===== src/rtl/spike_frame_tx.sv =====
// Serializes each captured 96-neuron spike vector as a 14-byte framed packet (header, 12 data, XOR checksum).
// Capture to first byte: 1 cycle; per byte: 2*(SYNC_STAGES+1) cycles minimum with an instant host.
// Four-phase valid/ack with the host; spike vectors arriving mid-frame are dropped and counted.
module spike_frame_tx #(
  parameter int N_NEURONS   = 96,
  parameter int SYNC_STAGES = 2
) (
  input  logic                 clk,
  input  logic                 rst_n,
  input  logic                 ena,
  input  logic [N_NEURONS-1:0] spike_vec,
  input  logic                 spike_valid,
  input  logic                 tx_ack,
  output logic [7:0]           tx_data,
  output logic                 tx_valid,
  output logic                 frame_busy,
  output logic                 overrun,
  output logic [7:0]           drop_cnt
);

  localparam int NBYTES = N_NEURONS / 8;
  localparam int LAST   = NBYTES + 1;
  localparam int IDX_W  = $clog2(LAST + 1);
  localparam logic [IDX_W-1:0] LAST_IDX = IDX_W'(LAST);

  typedef enum logic [1:0] {S_IDLE, S_PRESENT, S_WAIT_LOW} state_t;

  state_t                 state_q, state_d;
  logic [SYNC_STAGES-1:0] ack_sync_q, ack_sync_d;
  logic [IDX_W-1:0]       idx_q, idx_d;
  logic [3:0]             seq_q, seq_d;
  logic [N_NEURONS-1:0]   shadow_q, shadow_d;
  logic [7:0]             data_q, data_d;
  logic                   overrun_q, overrun_d;
  logic [7:0]             drop_cnt_q, drop_cnt_d;
  logic [7:0]             csum;

  logic ack_s;
  logic capture_idle;
  logic byte_done;
  logic last_done;
  logic capture_bnd;
  logic drop;

  // Byte k of the frame: header at 0, checksum at the last index, shadow bytes between.
  function automatic logic [7:0] frame_byte(input logic [IDX_W-1:0] k,
                                            input logic [3:0] sq,
                                            input logic [N_NEURONS-1:0] sh,
                                            input logic [7:0] cs);
    logic [7:0] b;
    b = 8'h00;
    if (k == '0) begin
      b = {4'hA, sq};
    end else if (k == LAST_IDX) begin
      b = cs;
    end else begin
      for (int i = 1; i <= NBYTES; i++) begin
        if (k == IDX_W'(i)) b = sh[8*i-8 +: 8];
      end
    end
    return b;
  endfunction

  assign ack_s        = ack_sync_q[SYNC_STAGES-1];
  assign capture_idle = (state_q == S_IDLE) && spike_valid && ena;
  assign byte_done    = (state_q == S_WAIT_LOW) && !ack_s;
  assign last_done    = byte_done && (idx_q == LAST_IDX);
  // A new vector landing exactly as the last byte completes starts the next frame instead of being dropped.
  assign capture_bnd  = last_done && spike_valid && ena;
  assign drop         = spike_valid && (state_q != S_IDLE) && !capture_bnd;

  // Checksum over the data bytes of the frame in flight.
  always_comb begin
    csum = 8'h00;
    for (int i = 0; i < NBYTES; i++) begin
      csum = csum ^ shadow_q[8*i +: 8];
    end
  end

  // FSM state register.
  always_ff @(posedge clk) begin
    if (!rst_n) state_q <= S_IDLE;
    else        state_q <= state_d;
  end

  // FSM next-state logic.
  always_comb begin
    state_d = state_q;
    case (state_q)
      S_IDLE: begin
        if (spike_valid && ena) state_d = S_PRESENT;
      end
      S_PRESENT: begin
        if (ack_s) state_d = S_WAIT_LOW;
      end
      S_WAIT_LOW: begin
        if (!ack_s) begin
          if (idx_q != LAST_IDX)  state_d = S_PRESENT;
          else if (capture_bnd)   state_d = S_PRESENT;
          else                    state_d = S_IDLE;
        end
      end
      default: state_d = S_IDLE;
    endcase
  end

  // FSM outputs.
  always_comb begin
    tx_valid   = 1'b0;
    frame_busy = 1'b0;
    case (state_q)
      S_PRESENT:  begin tx_valid = 1'b1; frame_busy = 1'b1; end
      S_WAIT_LOW: begin frame_busy = 1'b1; end
      default:    begin end
    endcase
  end

  // Datapath next state: synchronizer, frame index/byte, sequence number and drop accounting.
  always_comb begin
    ack_sync_d    = ack_sync_q;
    ack_sync_d[0] = tx_ack;
    for (int i = 1; i < SYNC_STAGES; i++) begin
      ack_sync_d[i] = ack_sync_q[i-1];
    end

    idx_d      = idx_q;
    seq_d      = seq_q;
    shadow_d   = shadow_q;
    data_d     = data_q;
    overrun_d  = overrun_q;
    drop_cnt_d = drop_cnt_q;

    if (last_done) seq_d = seq_q + 4'd1;

    if (capture_idle) begin
      shadow_d = spike_vec;
      idx_d    = '0;
      data_d   = {4'hA, seq_q};
    end else if (capture_bnd) begin
      shadow_d = spike_vec;
      idx_d    = '0;
      data_d   = {4'hA, seq_q + 4'd1};
    end else if (byte_done && !last_done) begin
      idx_d  = idx_q + IDX_W'(1);
      data_d = frame_byte(idx_q + IDX_W'(1), seq_q, shadow_q, csum);
    end

    if (drop) begin
      overrun_d = 1'b1;
      if (drop_cnt_q != 8'hFF) drop_cnt_d = drop_cnt_q + 8'd1;
    end
  end

  // Datapath registers.
  always_ff @(posedge clk) begin
    if (!rst_n) begin
      ack_sync_q <= '0;
      idx_q      <= '0;
      seq_q      <= 4'd0;
      shadow_q   <= '0;
      data_q     <= 8'h00;
      overrun_q  <= 1'b0;
      drop_cnt_q <= 8'h00;
    end else begin
      ack_sync_q <= ack_sync_d;
      idx_q      <= idx_d;
      seq_q      <= seq_d;
      shadow_q   <= shadow_d;
      data_q     <= data_d;
      overrun_q  <= overrun_d;
      drop_cnt_q <= drop_cnt_d;
    end
  end

  assign tx_data  = data_q;
  assign overrun  = overrun_q;
  assign drop_cnt = drop_cnt_q;

endmodule


===== config.mk =====
export PLATFORM = ihp-sg13g2
export DESIGN_NAME = spike_frame_tx
export DESIGN_NICKNAME = d
export VERILOG_FILES = /design/src/rtl/spike_frame_tx.sv
export SDC_FILE = /design/constraint.sdc
export NUM_CORES = 1
export LEC_CHECK = 0
export BUFFER_PORTS_ARGS = -buffer_cell sg13g2_buf_2
export CAP_MARGIN = 20
export CORE_ASPECT_RATIO = 0.6
export CORE_MARGIN = 24
export CORE_UTILIZATION = 52
export DETAILED_ROUTE_END_ITERATION = 12
export PLACE_DENSITY = 0.86
export SYNTH_ARGS = -nofsm -noshare
export SYNTH_HDL_FRONTEND = slang
export SYNTH_SLANG_ARGS = --single-unit

===== constraint.sdc =====
create_clock -name clk -period 1.3 [get_ports clk]
set_input_delay 0.195 -clock clk [delete_from_list [all_inputs] [get_ports clk]]
set_output_delay 0.195 -clock clk [all_outputs]
set_load 0.05 [all_outputs]

======== Word-level counts from Yosys, hierarchy flattened ========
Cells that the tools add are included.
storage, ports and cells
  register bits ........................... 125
  input port bits ......................... 101
cells by class
  $add $sub $neg .......................... 3
  eq/ne operators ......................... 21
  mux-type cells .......................... 27
  bitwise logic cells ..................... 12
  reduce and logical (&&, ||, !) cells .... 22
operators by type and width
  kind                                                 number
  two-way mux 96 bit                                   2
  two-way mux 8 bit                                    17
  XOR 8 bit                                            11
  equality test 4 bit, second input constant           7
  equality test 4 x 3 -> 1 bit, second input constant  4
  logical AND 1 bit                                    10
  adder 4 x 1 -> 4 bit, second input constant          2
  adder 8 x 1 -> 8 bit, second input constant          1
  equality test 4 x 2 -> 1 bit, second input constant  2
  inequality test 8 bit, second input constant         1
  two-way mux 2 bit                                    3
  one-hot mux 2 bit (3 select lines)                   1
  equality test 4 x 1 -> 1 bit, second input constant  1
  logical NOT 4 bit                                    1
  two-way mux 1 bit                                    4
  inequality test 2 bit, second input constant         2
  inequality test 4 bit, second input constant         1
  nonzero test 2 bit                                   2
  logical NOT 1 bit                                    3
  AND reduction 3 bit                                  1
  nonzero test 3 bit                                   1
  OR reduction 3 bit                                   1
  equality test 2 x 1 -> 1 bit, second input constant  1
  equality test 2 bit, second input constant           1
  5 further kinds                                      5

======== Depth between registers and ports, before layout ========
Gate-level depths: netlist of run 1.
  depth after elaboration ................. 19
  depth in mapped cells ................... 9
  depth with buffers taken out ............ 6

======== Least setup slack after synthesis of run 1 ========
OpenSTA, ideal clock, no wires.
  path kind ............................... register -> register
  start point ............................. register drop_cnt_q[1], in the netlist drop_cnt[1]
  end point ............................... register drop_cnt_q[3], in the netlist drop_cnt[3]
  setup time .............................. 0.124 ns
  data arrival time ....................... 1.175 ns
  data required time ...................... 1.176 ns
  setup slack ............................. 0.002 ns
  stages on the path, launching flop included .. 8
  period minus slack after synthesis ...... 1.298 ns
  cell sequence ........................... dfrbpq_1 and4_1 and4_1 a221oi_1 buf_1 nand4_1 xor2_1 nor2_1
between the ends
  word-level cells in the longest chain between the ends .. 2
RTL lines
  element                                                                       line  RTL
  start: declaration                                                            35    logic [7:0] drop_cnt_q, drop_cnt_d;
  start signal: assignment                                                      171   drop_cnt_q <= drop_cnt_d;
  parallel branches: the longest is 2 deep, another holds adder 8 x 1 -> 8 bit  --
Parallel ways; which one is timed is not known.
A chain may end at the register's enable or synchronous reset.

======== Worst setup path after layout of run 1 ========
  start point ............................. register idx_q[0]
  end point ............................... register data_q[0], in the netlist tx_data[0]
between the ends
  word-level cells in the longest chain between the ends .. 19
RTL lines
  element                           line  RTL
  start: declaration                30    logic [IDX_W-1:0] idx_q, idx_d;
  start signal: assignment          166   idx_q <= idx_d;
  adder 4 x 1 -> 4 bit              145   data_d = frame_byte(idx_q + IDX_W'(1), seq_q, shadow_q, csum);
  equality test 4 x 1 -> 1 bit      58    if (k == IDX_W'(i)) b = sh[8*i-8 +: 8];
  two-way mux 8 bit (12 in series)  58
  two-way mux 8 bit                 54    end else if (k == LAST_IDX) begin
  two-way mux 8 bit                 52    if (k == '0) begin
  two-way mux 8 bit                 143   end else if (byte_done && !last_done) begin
  two-way mux 8 bit                 139   end else if (capture_bnd) begin
  two-way mux 8 bit                 135   if (capture_idle) begin
  end signal: assignment            169   data_q <= data_d;
  end: declaration                  33    logic [7:0] data_q, data_d;
Parallel ways exist; a longest one is shown, timed or not. The select of a mux whose other input is x is not followed.

==> reports/qor.yml, run 1 <==
sta:
  relSlewSlack: 0.882
  period_share: 1.06
  setup_viol: 4
  slew_viol_final: 0
  whs_ps: 53.5
  drv_fanout: 1
  fin_ws_ps: -76.6
  fmax_mhz: 726
  worst_pin_slew_ps: 295
  period_needed_ps: 1380
  fin_skew_ps: 8.55
  hold_viol_final: 0
  rsz0062_at_grt: "yes"
drt:
  vias_per_cell: 5.70
  wl_per_cell_um: 29.4
  drc: 0
  vias: 6056
  drt-initial-drc-count: 345
  wl_um: 31300
  drtPass1Iterations: 5
  route.antenna.remaining_nets: 0
placed_design:
  dpl_worst_slack_ps: -147
  dpl.hpwl_um: 23600
  dp_cells: 997
  globalplace.congestion: 0.511
  numPortBuffers: 119
grt:
  grt_pass1_vias: 6340
  grt_pass1_wl_um: 45100
  grt_max_degree: 17
  antenna_found_initial: 0
  overflow: 0
  track_usage: 0.0919
worst_setup_path:
  crit_path_start_kind: "register"
  crit_type: "reg2reg"
  slowest_delay_ps: 230
  cpMaxStageDelayCell: "o21ai_1"
  crit_required_ps: 1530
  crit_path_end_kind: "register"
  path_cells: "buf_8, mux2_1, mux2_1, a221oi_1, a21oi_1, o21ai_1, a21oi_1"
  cp_max_fo: 5
  arrival_ps: 1610
clock_network:
  htreeDepth: 5
  clk_latency_ps: 370
  clock_path_buffers: 3
  cts_tree: "done"
  cts_buffers: 49
  root_buffer: "buf_8"
  clkTransAtPathRegs_ps: 30
  clock_sinks: 125
die:
  core_area_um2: 25000
  rows: 32
  die_h_um: 172
  start_util: 0.534
  ios: 120
  die_x_um: 255
  taps: 0
  die-area_um2: 43800
synthesis:
  yosysWarnings: 1
  synth-main-ff-cell: "dfrbpq_1"
  synth_area_leaders: "dfrbpq_1 (46%), mux2_1 (16%), xnor2_1 (9.1%), and2_1 (7.6%), nor2_1 (1.8%)"
  syn_area_um2: 13300
  syn_inst: 710
  synth_top_area_share: 0.459
  synth_common_cells: "dfrbpq_1 (125), mux2_1 (121), and2_1 (111)"
  ys_seq_area_frac: 0.459
  synth_area_per_cell_um2: 18.8
  ys_ff_latch: 125
  yosys.area.top_type: "dfrbpq_1"
  synthMostInstantiatedCell: "dfrbpq_1"
  synth.distinct_cells: 33
pwr:
  total_power_mw: 11.7
  p_leak_nw: 599
  ir_worst_vdd_v: 0.0102
  powerDensity_nw_per_um2: 659
min_path:
  hp-class: "in2reg"
outcome:
  status: "complete, but fails checks"
  violations: "max-fanout violations, negative setup slack"
run:
  max_cap_viol_count: 0
cells_and_area:
  antennaDiodeCount: 0
  multiInputGateArea_um2: 6660
  drive_gt1_frac: 0.213
  ff_latch_area_um2: 6130
  area_growth_pct: 33.1
  fillCellCount: 1076
  layout.cells.non_filler: 1062
  final_net_count: 1162
==> cell type report <==
type                            instances  area share
Inverter                                8     0.00276
Sequential cell                       125       0.346
Clock buffer                           49      0.0848
Clock inverter                          3    0.000921
Multi-Input combinational cell        529       0.376
Timing Repair Buffer                  223       0.139
Tie cell                              125      0.0512
==> state kept, by name, summed over array words and instances, names as in the netlist <==
name,cells
tx_data,8
state_q,2
overrun,1
drop_cnt,8
seq_q,4
shadow_q,96
ack_sync_q,2
idx_q,4
==> kinds of logic after synthesis <==
family / after synthesis / synth area share
simple gates: 232 / 0.155
mux: 125 / 0.176
flops: 125 / 0.459
xor+xnor: 98 / 0.107
compound gates: 74 / 0.0605
buf+inv: 55 / 0.0412
other cells: 1 / 0.000545
==> critical path, delay by kind of cell (launching register included) <==
family	cells	cell delay [ps]
AOI/OAI and AO/OA	4	640
muxes	2	290
DFF	1	220
buffers and inverters	1	100
==> routing by layer <==
| metal | GRT usage | routed length (µm) |
|---|---|---|
| Metal2 | 0.225 | 16100 |
| Metal3 | 0.151 | 13900 |
| Metal4 | 0.000818 | 1280 |
| Metal5 | 0 | 24 |
==> placed cells by master (no fill, tap or decap), drive strengths merged <==
cell type	Yosys	routed
xor2	14	14
dlygate4sd3	0	1
nand3	22	22
nand2b	9	9
tiehi	1	125
dfrbpq	125	125
nand3b	1	1
a221oi	16	16
o21ai	17	17
and3	2	2
nand4	3	3
and2	111	111
nor2	33	33
buf	47	271
a22oi	15	15
a21oi	20	20
a21o	6	6
and4	3	3
nand2	23	23
mux2	121	121
nor3	8	8
inv	8	11
xnor2	84	84
mux4	4	4
nor4	2	2
nor2b	10	10
or2	5	5
==> power breakdown <==
part / internal, mW / switching [mW] / total, mW
logic: 0.600 / 0.444 / 1.04
registers: 5.42 / 0.114 / 5.53
clock network: 3.65 / 1.47 / 5.12
==> per-stage QoR <==
stage                      util  TNS (ps)  cell area [µm²]
after floorplan               -         0            14200
after global placement    0.628      -229            15700
after detailed placement  0.628      -367            15700
after CTS                 0.695     -18.5            17300
after global routing      0.710      -621            17700
final                     0.710      -174            17700
==> what timing repair did <==
action,4_1_cts,5_1_grt
hold buffers,1,0
setup buffers,3,9
pin swaps,8,18
setup endpoints to repair,9,68
gates resized for setup,20,35
endpoints found under the hold margin,1,0
==> worst paths after layout <==
path                 start            end  slack (ps)  cells past startpoint
max               idx_q[0]     tx_data[0]         -80                      7
min                  rst_n     tx_data[5]          50                      3
max reg2reg       idx_q[0]     tx_data[0]         -80                      7
min reg2reg  ack_sync_q[0]  ack_sync_q[1]         280                      1
(Power assumes the default switching activity.)
==> run 2: changes to the inputs <==
==> constraint.sdc (replaced) <==
create_clock -name clk -period 1.3 [get_ports clk]
set_input_delay 0 -clock clk [delete_from_list [all_inputs] [get_ports clk]]
set_output_delay 0 -clock clk [all_outputs]
set_load 0.05 [all_outputs]
==> run 2 against run 1 <==
- via count rose by 8.1%
- critical path depth rose by 3
- largest power group unchanged
- total power rose by 2.2%
- the flow still finishes with violations (max-fanout violations, negative setup slack)
==> reports/qor.yml, run 2 (synthesis results as in run 1) <==
sta:
  setup_viol: 55  # +51
  worst_pin_slew_ps: 279  # -16.6 ps
  fin_ws_ps: -69.9  # +6.74 ps
  period_needed_ps: 1370  # -6.74 ps
  relSlewSlack: 0.889  # +0.00663
  period_share: 1.05  # -0.00519
  drv_fanout: 1  # unchanged
  rsz0062_at_grt: "yes"
  hold_viol_final: 0  # unchanged
  slew_viol_final: 0  # unchanged
  fin_skew_ps: 6.16  # -2.39 ps
  fmax_mhz: 730  # +0.49%
drt:
  wl_um: 33700  # +7.9%
  vias_per_cell: 5.57  # -2.4%
  drc: 0  # unchanged
  route.antenna.remaining_nets: 0  # unchanged
  drtPass1Iterations: 5  # unchanged
  vias: 6545  # +8.1%
  wl_per_cell_um: 28.7  # -2.5%
  drt-initial-drc-count: 429  # +24%
die:
  ios: 120  # unchanged
  die-area_um2: 43800  # unchanged
  die_h_um: 172  # unchanged
  taps: 0  # unchanged
  rows: 32  # unchanged
  core_area_um2: 25000  # unchanged
  start_util: 0.534  # unchanged
  die_x_um: 255  # unchanged
placed_design:
  dpl_worst_slack_ps: -245  # -98.2 ps
  numPortBuffers: 119  # unchanged
  globalplace.congestion: 0.514  # +0.61%
  dpl.hpwl_um: 24000  # +1.8%
grt:
  grt_pass1_wl_um: 49300  # +9.3%
  grt_max_degree: 17  # unchanged
  antenna_found_initial: 0  # unchanged
  overflow: 0  # unchanged
  grt_pass1_vias: 6715  # +5.9%
  track_usage: 0.100  # +0.00836
cells_and_area:
  largest_register_ffs: 96  # unchanged
  ff_latch_area_um2: 6130  # about the same
  antennaDiodeCount: 0  # unchanged
  fillCellCount: 945  # -12%
  mostFrequentLayoutCell: "buf_2"
  drive_gt1_frac: 0.201  # -0.0121
  top_register: "shadow_q"
  layout_common_cells: "buf_2 (134), tiehi (125), mux2_1 (121), dfrbpq_1 (120), and2_1 (110)"
  final_net_count: 1276  # +9.8%
  multiInputGateArea_um2: 6700  # +0.49%
  final_util: 0.777  # +0.0667
  area_growth_pct: 45.5
worst_setup_path:
  worstReg2RegStart: "idx_q[1]"
  crit_path_end_kind: "register"
  crit_required_ps: 1550  # +20 ps
  cp_max_fo: 8  # +3
  arrival_ps: 1620  # about the same
  startpoint: "idx_q[1]"
  crit_path_start_kind: "register"
  crit_type: "reg2reg"
run:
  max_cap_viol_count: 0  # unchanged
outcome:
  status: "complete, but fails checks"
  violations: "max-fanout violations, negative setup slack"
min_path:
  hold_path_startpoint: "tx_ack"
  hp-class: "in2reg"
clock_network:
  cts_buffers: 49  # unchanged
  clkTransAtPathRegs_ps: 20  # about the same
  clk_latency_ps: 370  # about the same
  clock_path_buffers: 3  # unchanged
  htreeDepth: 5  # unchanged
  root_buffer: "buf_8"
  clock_sinks: 125  # unchanged
  cts_tree: "done"
pwr:
  ir_worst_vdd_v: 0.00665  # -35%
  p_leak_nw: 535  # -11%
  powerDensity_nw_per_um2: 616  # -6.6%
run 2: cell count changes in the layout (fill, tap and decap cells not counted), sizes merged:
cell         change
dlygate4sd3    +100
buf             +14
run 2: stage by stage:
stage	instances	total power [mW]	TNS, ps	hold slack (ps)	instance area (µm²)
6_report	1176	12.0	-1590	179	19400
5_1_grt	1176	12.3	-4940	158	19400
3_3_place_gp	1004	6.50	-157	156	15700
2_1_floorplan	834	6.23	0	91.3	14200
3_5_place_dp	1005	6.53	-3640	174	15700
4_1_cts	1164	11.9	-18.2	159	19100
run 2: path summary, 6_finish.rpt:
path	end	slack [ps]	depth (start not counted)
max	shadow_q[85]	-70	10
min	ack_sync_q[0]	180	3
max reg2reg	shadow_q[85]	-70	10
min reg2reg	ack_sync_q[1]	270	1
run 2: routing by layer:
metal	track usage	wire length [µm]
Metal2	0.254	17500
Metal3	0.155	14200
Metal4	0.00194	1760
Metal5	0.00188	291
run 2: worst max-delay path: stages (launching register included):
cell and delay, ps:
dfrbpq_2 200, nand2b_2 120, nor4_2 170, o21ai_1 110
buf_2 120, buf_8 100, buf_16 80, buf_16 80
buf_16 70, mux2_1 130, and2_1 90
run 2: layout make-up:
| type | instances | area share |
|---|---|---|
| clock buffer | 49 | 0.0775 |
| tie | 125 | 0.0468 |
| inverter | 8 | 0.00253 |
| sequential | 125 | 0.316 |
| multi-input combinational | 529 | 0.345 |
| timing repair buffer | 337 | 0.211 |
| clock inverter | 3 | 0.000842 |
run 2: power breakdown:
group | internal [mW] | switching, mW
registers | 5.42 | 0.115
logic | 0.747 | 0.480
clock network | 3.65 | 1.54
total | 9.81 | 2.14
run 2: timing repair:
action | 4_1_cts | 5_1_grt
gates resized for setup | 24 | 43
endpoints found under the setup margin | 82 | 82
setup buffers | 8 | 13
hold endpoints to repair | 106 | 0
hold buffers | 101 | 0
pin swaps | 6 | 23
==> run 3: changes to the inputs <==
--- a/config.mk
+++ b/config.mk
@@ -9,9 +9,10 @@
 export CAP_MARGIN = 20
 export CORE_ASPECT_RATIO = 0.6
 export CORE_MARGIN = 24
-export CORE_UTILIZATION = 52
+export CORE_UTILIZATION = 53
+export CTS_BUF_LIST = sg13g2_buf_4
 export DETAILED_ROUTE_END_ITERATION = 12
-export PLACE_DENSITY = 0.86
+export PLACE_DENSITY = 0.87
 export SYNTH_ARGS = -nofsm -noshare
 export SYNTH_HDL_FRONTEND = slang
 export SYNTH_SLANG_ARGS = --single-unit
==> run 3 against run 2 <==
- the run still ends with max-fanout violations, negative setup slack unresolved
- clock skew is 9.1 ps higher
- non-clock buffer count down 16
- register-to-register slack hardly changed
- sequential share of layout area is 1.6 points higher
- cell area decreased by 4.9%
- wire length rose by 1.1%
- combinational power hardly changed
- final cell count down 1.4%
- setup slack gained 11 ps
- critical path type unchanged
==> reports/qor.yml, run 3 (synthesis results as in run 1) <==
sta:
  period_needed_ps: 1360  # -10.8 ps
  fmax_mhz: 736  # +0.80%
  drv_fanout: 1  # unchanged
  setup_viol: 3  # -95%
  fin_skew_ps: 15.3  # +9.12 ps
  hold_viol_final: 0  # unchanged
  slew_viol_final: 0  # unchanged
  period_share: 1.05  # -0.00831
  rsz0062_at_grt: "yes"
  worst_pin_slew_ps: 262  # -16.7 ps
  relSlewSlack: 0.896  # +0.00667
  fin_ws_ps: -59.1  # +10.8 ps
die:
  taps: 0  # unchanged
  die-area_um2: 43200  # -1.4%
  start_util: 0.556  # +0.0224
  die_x_um: 253  # -0.77%
  core_area_um2: 24000  # -4.0%
  ios: 120  # unchanged
  rows: 31  # -3.1%
  die_h_um: 171  # -0.68%
worst_setup_path:
  reg2reg_to: "tx_data[3]"
  ff2ff_path_depth: 9  # -1
  crit_type: "reg2reg"
  crit_required_ps: 1570  # +20 ps
  crit_path_end_kind: "register"
  crit_path_start_kind: "register"
  cp_max_fo: 8  # unchanged
  arrival_ps: 1630  # about the same
  path_cells: "buf_8, buf_8, buf_2, nor2b_1, a22oi_1, a21o_1, nand3_1, a221oi_1, nor3_1"
  cpMaxStageDelayCell: "a221oi_1"
  crit_top_cell: "buf_8"
  slowest_delay_ps: 230  # +30 ps
  r2r_setup_slack_ps: -60  # about the same
  worstReg2RegStart: "idx_q[0]"
drt:
  vias: 6562  # +0.26%
  metal2Wirelength_um: 17200  # -1.6%
  drt-initial-drc-count: 461  # +7.5%
  highest-signal-layer: "Metal5"
  wl_um: 34100  # +1.1%
  vias_per_cell: 5.66  # +1.6%
  drc: 0  # unchanged
  drtPass1Iterations: 5  # unchanged
  wl_metal4_um: 1570  # -11%
  wl_per_cell_um: 29.4  # +2.4%
  metal3WireLength_um: 14900  # +5.0%
  route.antenna.remaining_nets: 0  # unchanged
grt:
  grt_pass1_wl_um: 49200  # -0.25%
  grt_pass1_vias: 6880  # +2.5%
  antenna_found_initial: 0  # unchanged
  track_usage: 0.0996  # -0.000650
  grt_max_degree: 17  # unchanged
  overflow: 0  # unchanged
clock_network:
  htreeDepth: 5  # unchanged
  root_buffer: "buf_4"
  clock_path_buffers: 3  # unchanged
  clock_sinks: 125  # unchanged
  clk_latency_ps: 390  # +20 ps
  cts_tree: "done"
  clkTransAtPathRegs_ps: 40  # +20 ps
  cts_buffers: 49  # unchanged
placed_design:
  dpl_worst_slack_ps: -63.3  # +181 ps
  numPortBuffers: 119  # unchanged
  dpl.hpwl_um: 24300  # +1.3%
  dp_cells: 997  # -0.80%
  globalplace.congestion: 0.525  # +2.0%
cells_and_area:
  drive_gt1_frac: 0.191  # -0.00930
  largest_register_ffs: 96  # unchanged
  final_net_count: 1260  # -1.3%
  fillCellCount: 960  # +1.6%
  top_register: "shadow_q"
  final_util: 0.770  # -0.00708
  layout_common_cells: "buf_2 (132), tiehi (125), dfrbpq_1 (122), mux2_1 (121), and2_1 (109)"
  layout.cells.non_filler: 1160  # -1.4%
  antennaDiodeCount: 0  # unchanged
  area_growth_pct: 38.4
  mostFrequentLayoutCell: "buf_2"
min_path:
  hp-class: "in2reg"
  hold_depth: 3  # unchanged
  hold_path_startpoint: "tx_ack"
  hold_path_end: "ack_sync_q[0]"
outcome:
  violations: "max-fanout violations, negative setup slack"
  status: "complete, but fails checks"
pwr:
  p_leak_nw: 494  # -7.5%
  ir_worst_vdd_v: 0.00720  # +8.2%
  powerDensity_nw_per_um2: 501  # -19%
run:
  max_cap_viol_count: 0  # unchanged
run 3: critical path: cells and delay by family (launching register included):
kind,cells,cell delay (ps)
compound gates,3,490
buf+inv,3,270
simple gates,3,260
flops,1,210
run 3: layout make-up:
class / instances / area, µm² / share of cell area
Multi-Input combinational cell: 529 / 6680 / 0.362
Sequential cell: 125 / 6130 / 0.332
Timing Repair Buffer: 321 / 3960 / 0.215
Tie cell: 125 / 907 / 0.0492
Clock buffer: 49 / 711 / 0.0386
Inverter: 8 / 43.5 / 0.00236
Clock inverter: 3 / 16.3 / 0.000885
run 3: how the worst max path moves through the flow:
stage	cells past startpoint	slack, ps	end	from
after floorplan	7	2	drop_cnt[3]	drop_cnt[1]
after global placement	9	-40	tx_data[3]	idx_q[0]
after detailed placement	9	-60	tx_data[3]	idx_q[0]
after CTS	8	3	shadow_q[91]	state_q[0]
after global routing	9	-110	tx_data[3]	idx_q[0]
final	9	-60	tx_data[3]	idx_q[0]
run 3: routing by layer:
layer,global-route usage,up-vias
Metal1,-,3298
Metal3,0.159,265
Metal5,0.00632,-
Metal2,0.241,2979
Metal4,0.00103,20
run 3: what timing repair did:
| action | in CTS | in global routing |
|---|---|---|
| pin swaps | 1 | 17 |
| resized for setup | 10 | 42 |
| setup buffers | 0 | 10 |
| hold endpoints to repair | 109 | 0 |
| gates cloned | 0 | 0 |
| hold buffers | 101 | 0 |
| setup endpoints to repair | 7 | 102 |
run 3: through the flow:
step	power, mW	area [µm²]	TNS [ps]	hold slack (ps)
6_report	9.24	18400	-111	158
5_1_grt	9.53	18400	-2450	124
4_1_cts	9.14	18100	0	132
3_5_place_dp	6.52	15700	-87.2	169
3_3_place_gp	6.50	15700	-42.9	156
2_1_floorplan	6.23	14200	0	91.3
run 3: where the power goes:
group / switching [mW] / internal [mW] / total (mW)
clock network: 1.11 / 1.38 / 2.49
logic: 0.487 / 0.744 / 1.23
registers: 0.120 / 5.40 / 5.52
